$ cat config.mk
export PLATFORM = ihp-sg13g2
export DESIGN_NAME = mant_div_seq
export DESIGN_NICKNAME = d
export VERILOG_FILES = /design/src/rtl/mant_div_seq_pkg.sv /design/src/rtl/div_sub_step.sv /design/src/rtl/mant_div_seq.sv
export SDC_FILE = /design/constraint.sdc
export NUM_CORES = 1
export LEC_CHECK = 0
export BUFFER_PORTS_ARGS = -buffer_cell sg13g2_buf_2
export CAP_MARGIN = 5
export CORE_MARGIN = 25
export CORE_UTILIZATION = 45
export DETAILED_ROUTE_END_ITERATION = 8
export HOLD_SLACK_MARGIN = 0.05
export PLACE_DENSITY = 0.7
export SLEW_MARGIN = 25
export SYNTH_ARGS = -nofsm -noshare
export SYNTH_HDL_FRONTEND = slang
export SYNTH_SLANG_ARGS = --single-unit
$ cat constraint.sdc
create_clock -name clk -period 8 [get_ports clk]
set_input_delay 1.2 -clock clk [delete_from_list [all_inputs] [get_ports clk]]
set_output_delay 1.2 -clock clk [all_outputs]
set_load 0.02 [all_outputs]
$ cat src/rtl/mant_div_seq_pkg.sv
// Shared FPU mantissa-divider definitions.
// Holds the default mantissa width (hidden bit included), the derived
// quotient width, and the state type used by the sequential divider.
package mant_div_seq_pkg;

  localparam int MANT_W = 24;
  localparam int QUOT_W = MANT_W + 2;

  typedef enum logic [1:0] {
    IDLE,
    BUSY,
    DONE
  } div_state_t;

endpackage

$ cat src/rtl/div_sub_step.sv
// One trial-subtract step of the restoring divider.
// Ports:
//   a      - partial remainder (W bits)
//   b      - zero-extended divisor (W bits)
//   diff   - a - b, modulo 2^W
//   borrow - 1 when b > a; the quotient bit for this step is ~borrow
module div_sub_step #(
  parameter int W = 25
) (
  input  logic [W-1:0] a,
  input  logic [W-1:0] b,
  output logic [W-1:0] diff,
  output logic         borrow
);

  // An extra top bit on both operands captures the borrow out.
  assign {borrow, diff} = {1'b0, a} - {1'b0, b};

endmodule

$ cat src/rtl/mant_div_seq.sv
// Sequential radix-2 restoring divider for floating-point mantissas.
// Produces floor(dividend * 2^(WIDTH+1) / divisor) one bit per cycle,
// MSB (integer bit) first.
// Ports:
//   clk, rst            - clock, asynchronous active-high reset
//   in_valid / in_ready - operand handshake (dividend, divisor)
//   out_valid/out_ready - result handshake
//   quotient            - WIDTH+2 bit quotient, bit WIDTH+1 is the integer bit
//   sticky              - final remainder was nonzero
//   ovf                 - dividend >= 2*divisor (quotient saturated to all ones)
//   dbz                 - divisor was zero (quotient saturated to all ones)
module mant_div_seq
  import mant_div_seq_pkg::*;
#(
  parameter int WIDTH = MANT_W
) (
  input  logic             clk,
  input  logic             rst,
  input  logic             in_valid,
  output logic             in_ready,
  input  logic [WIDTH-1:0] dividend,
  input  logic [WIDTH-1:0] divisor,
  output logic             out_valid,
  input  logic             out_ready,
  output logic [WIDTH+1:0] quotient,
  output logic             sticky,
  output logic             ovf,
  output logic             dbz
);

  localparam int CNT_W = $clog2(WIDTH + 2);
  localparam logic [CNT_W-1:0] LAST_STEP = CNT_W'(WIDTH + 1);

  div_state_t       state;
  logic [CNT_W-1:0] cnt;
  logic [WIDTH:0]   rem;
  logic [WIDTH-1:0] dsr;
  logic [WIDTH+1:0] qsr;
  logic             ovf_seen;
  logic             dbz_pend;

  logic [WIDTH:0]   diff;
  logic [WIDTH:0]   rem_next;
  logic             borrow;
  logic             q_bit;
  logic             ovf_now;
  logic [WIDTH+1:0] q_shift;

  div_sub_step #(
    .W(WIDTH + 1)
  ) u_sub (
    .a      (rem),
    .b      ({1'b0, dsr}),
    .diff   (diff),
    .borrow (borrow)
  );

  // Restoring step: keep the difference only when it did not go negative.
  assign q_bit    = ~borrow;
  assign rem_next = q_bit ? diff : rem;
  assign q_shift  = {qsr[WIDTH:0], q_bit};

  // Only the integer-bit step can reveal that the quotient needs a second
  // integer bit; every later step keeps rem_next below the divisor.
  assign ovf_now = (cnt == LAST_STEP) && (rem_next >= {1'b0, dsr});

  // Control FSM plus datapath registers. A zero divisor still passes
  // through BUSY for one cycle so its result appears one edge after
  // acceptance; after a non-overflow step rem_next < divisor < 2^WIDTH,
  // so dropping its top bit in the shift loses nothing.
  always_ff @(posedge clk or posedge rst) begin
    if (rst) begin
      state     <= IDLE;
      cnt       <= '0;
      rem       <= '0;
      dsr       <= '0;
      qsr       <= '0;
      ovf_seen  <= 1'b0;
      dbz_pend  <= 1'b0;
      in_ready  <= 1'b1;
      out_valid <= 1'b0;
      quotient  <= '0;
      sticky    <= 1'b0;
      ovf       <= 1'b0;
      dbz       <= 1'b0;
    end else begin
      case (state)
        IDLE: begin
          if (in_valid) begin
            dsr      <= divisor;
            rem      <= {1'b0, dividend};
            cnt      <= LAST_STEP;
            qsr      <= '0;
            ovf_seen <= 1'b0;
            dbz_pend <= (divisor == '0);
            in_ready <= 1'b0;
            state    <= BUSY;
          end
        end

        BUSY: begin
          if (dbz_pend) begin
            quotient  <= '1;
            sticky    <= 1'b0;
            ovf       <= 1'b0;
            dbz       <= 1'b1;
            out_valid <= 1'b1;
            state     <= DONE;
          end else begin
            qsr <= q_shift;
            if (ovf_now) begin
              ovf_seen <= 1'b1;
            end
            if (cnt != '0) begin
              rem <= {rem_next[WIDTH-1:0], 1'b0};
              cnt <= cnt - 1'b1;
            end else begin
              if (ovf_seen) begin
                quotient <= '1;
                sticky   <= 1'b1;
                ovf      <= 1'b1;
              end else begin
                quotient <= q_shift;
                sticky   <= (rem_next != '0);
                ovf      <= 1'b0;
              end
              dbz       <= 1'b0;
              out_valid <= 1'b1;
              state     <= DONE;
            end
          end
        end

        DONE: begin
          if (out_ready) begin
            out_valid <= 1'b0;
            in_ready  <= 1'b1;
            state     <= IDLE;
          end
        end

        default: begin
          state <= IDLE;
        end
      endcase
    end
  end

endmodule
==> results.toml <==
[worst_setup_path]
critPathKind = "flip-flop to flip-flop"
cpMostUsedCell = "buf_1"
rr_worst_depth = 16
crit_family = "compound AO/OA/AOI/OAI gates"
worst_r2r_startpoint = "dsr[0]"
crit_arrival_ns = 3.66
crit_path_cell_trace = "nand2b_2, o21ai_1, a221oi_1, o21ai_1, a21oi_2, nor2_1, buf_1, buf_1, buf_1, nor3_1, xnor2_1, nand4_1, nor3_1, nand4_1, nor3_2, a221oi_1"
worstPathRequired_ns = 8.22
r2r_slack_ns = 4.56
max_stage_delay_ns = 0.47
cp.depth = 16
cp-start-kind = "flip-flop"
cp_num_buf_inv = 3
reg2reg_to = "sticky"
cp-end-kind = "flip-flop"
cp_slowest_cell = "o21ai_1"
cp_max_fo = 8

[global_routing]
antenna_found_initial = 0
grt_remaining_overflow = 0
grt_pass1_vias = 7487
grt_max_degree = 17
grt_pass1_wl_um = 48900
grt.total_usage_pct = 8.09

[floorplan]
fp.dieH_um = 228
dieWidth_um = 228
ios = 83
taps = 0
core-area_um2 = 30800
initial_utilization_pct = 46.3
core.rowCount = 46
dieArea_um2 = 52000

[sta]
drv_fanout = 1
fmax_mhz = 291
fin_worst_skew_ns = 0.00672
max_slew_margin_pct = 79.8
rsz0062_at_grt = "false"
finalSetupTns_ns = 0
worst_pin_slew_ns = 0.508
fin_crit_sh_pct = 43.0
final-hold-violation-count = 0
setup_viol_count_final = 0
period_needed_ns = 3.44
drv_slew = 0

[synthesis]
ys_ff_latch = 114
synth_comb_area_leader = "simple AND/OR/NAND/NOR gates"
synth-simple-area-share_pct = 21.9
yosysWarnings = 1
synth-compound-area-share_pct = 18.7
synth.yosys.seq_area_share_pct = 39.2
synth-xor-area-share_pct = 5.80
avgSynthCellArea_um2 = 13.9
ys.flop_type = "dfrbpq_1"
synth_cell_types = 34
syn-num-nets = 1075
synthMuxAreaShare_pct = 3.69
syn_inst = 1023
mappedNetlistArea_um2 = 14300

[cts]
clk_latency_ns = 0.37
cts.sinks = 114
clk_path_buf_depth = 3
clk_pin_slew_ns = 0.02
cts_resized = 0
cts_tree = "done"
postCtsHoldBufs = 0
numCtsBuffers = 49
h-tree-depth = 5
cts_setup_buffers = 0
cts_root_buf = "buf_8"

[route]
drc = 0
wl_um = 31700
viasPerCell = 6.50
ant_nets = 0
first_pass_iters = 5
vias = 7521
wl_per_cell_um = 27.4
drt_iter0_markers = 470

[hold_path]
hp-class = "flip-flop to flip-flop"
holdPathStages = 2
whs_endpoint = "quotient[17]"
min_from = "quotient[17]"

[finish]
drive_gt1_share_pct = 12.3
layout_common_cells = "131 x inv_1, 114 x dfrbpq_1, 101 x o21ai_1"
final_util_pct = 52.9
layout_commonest_cell = "inv_1"
area_growth_pct = 14.2
antennaDiodeCount = 0
fin_nets = 1197
final_area_um2 = 16300

[placement]
place.gp.congestion = 0.507
port-buffer-count = 82
placedInstanceArea_um2 = 14700
dpl.hpwl_um = 24600

[job]
cap_violations = 0

[status]
violations = "max-fanout violations"
status = "finished with violations"
==> cell usage after synthesis (all sizes together) (13+ instances only) <==
| cell | instances | share of area, % |
|---|---|---|
| nor3 | 24 | 1.6 |
| xnor2 | 53 | 5.4 |
| nand2 | 79 | 4.0 |
| mux2 | 29 | 3.7 |
| or2 | 13 | 0.83 |
| nand3 | 16 | 1.0 |
| dfrbpq | 114 | 39 |
| o21ai | 101 | 6.4 |
| nor2 | 77 | 3.9 |
| nand4 | 19 | 1.5 |
| a221oi | 19 | 1.9 |
| a22oi | 66 | 5.0 |
| a21oi | 57 | 3.8 |
| nor2b | 27 | 1.8 |
| nor4 | 20 | 1.5 |
| buf | 94 | 6.3 |
| inv | 117 | 4.5 |
| nand2b | 42 | 2.7 |
| a21o | 17 | 1.5 |
==> layer usage <==
| layer | global-route usage [%] | wire (µm) |
|---|---|---|
| Metal3 | 13.0 | 14100 |
| Metal4 | 0 | 1460 |
| Metal2 | 20.0 | 16200 |
| Metal5 | 0 | 27 |
==> worst max-delay path by stage <==
stage | from | end
after floorplan | rst | cnt[0]
after global placement | dsr[0] | ovf_seen
after detailed placement | dsr[0] | sticky
after CTS | dsr[0] | sticky
after global routing | dsr[0] | ovf_seen
final | dsr[0] | sticky
==> layout make-up <==
type                            instances  area (µm²)
Clock buffer                           49        1500
Clock inverter                         14        76.2
Fill cell                            1794       14500
Inverter                              117         637
Multi-Input combinational cell        698        7150
Sequential cell                       114        5580
Timing Repair Buffer                  165        1350
==> registers in the layout, indices dropped and copies added, names as in the netlist <==
name / count
dbz_pend: 1
cnt: 5
sticky: 1
ovf: 1
dsr: 24
out_valid: 1
rem: 25
ovf_seen: 1
in_ready: 1
state: 2
qsr: 25
dbz: 1
quotient: 26
==> kinds of logic after synthesis <==
group / Yosys count
and+or+nand+nor: 352
AOI/OAI and AO/OA: 260
buffers and inverters: 211
DFF: 114
muxes: 29
xor gates and xnor gates: 57
==> per-stage QoR <==
step / instances / hold slack, ns / setup slack, ns
after detailed placement: 1094 / 0.283 / 4.62
after CTS: 1157 / 0.282 / 4.62
after floorplan: 1023 / 0.264 / 4.64
after global routing: 1157 / 0.300 / 4.31
after global placement: 1094 / 0.285 / 4.80
final: 1157 / 0.293 / 4.56
==> worst reg2reg max path, delay by kind of cell, from the launching register on <==
| kind | cells | stage delay (ns) |
|---|---|---|
| AOI/OAI and AO/OA | 5 | 1.15 |
| xor gates and xnor gates | 1 | 0.16 |
| buffers and inverters | 3 | 0.64 |
| DFF | 1 | 0.25 |
| and+or+nand+nor | 7 | 1.08 |
Power is left out: the tool's default activity adds up to more than one toggle a clock period on the data nets, which glitch-free logic cannot reach.
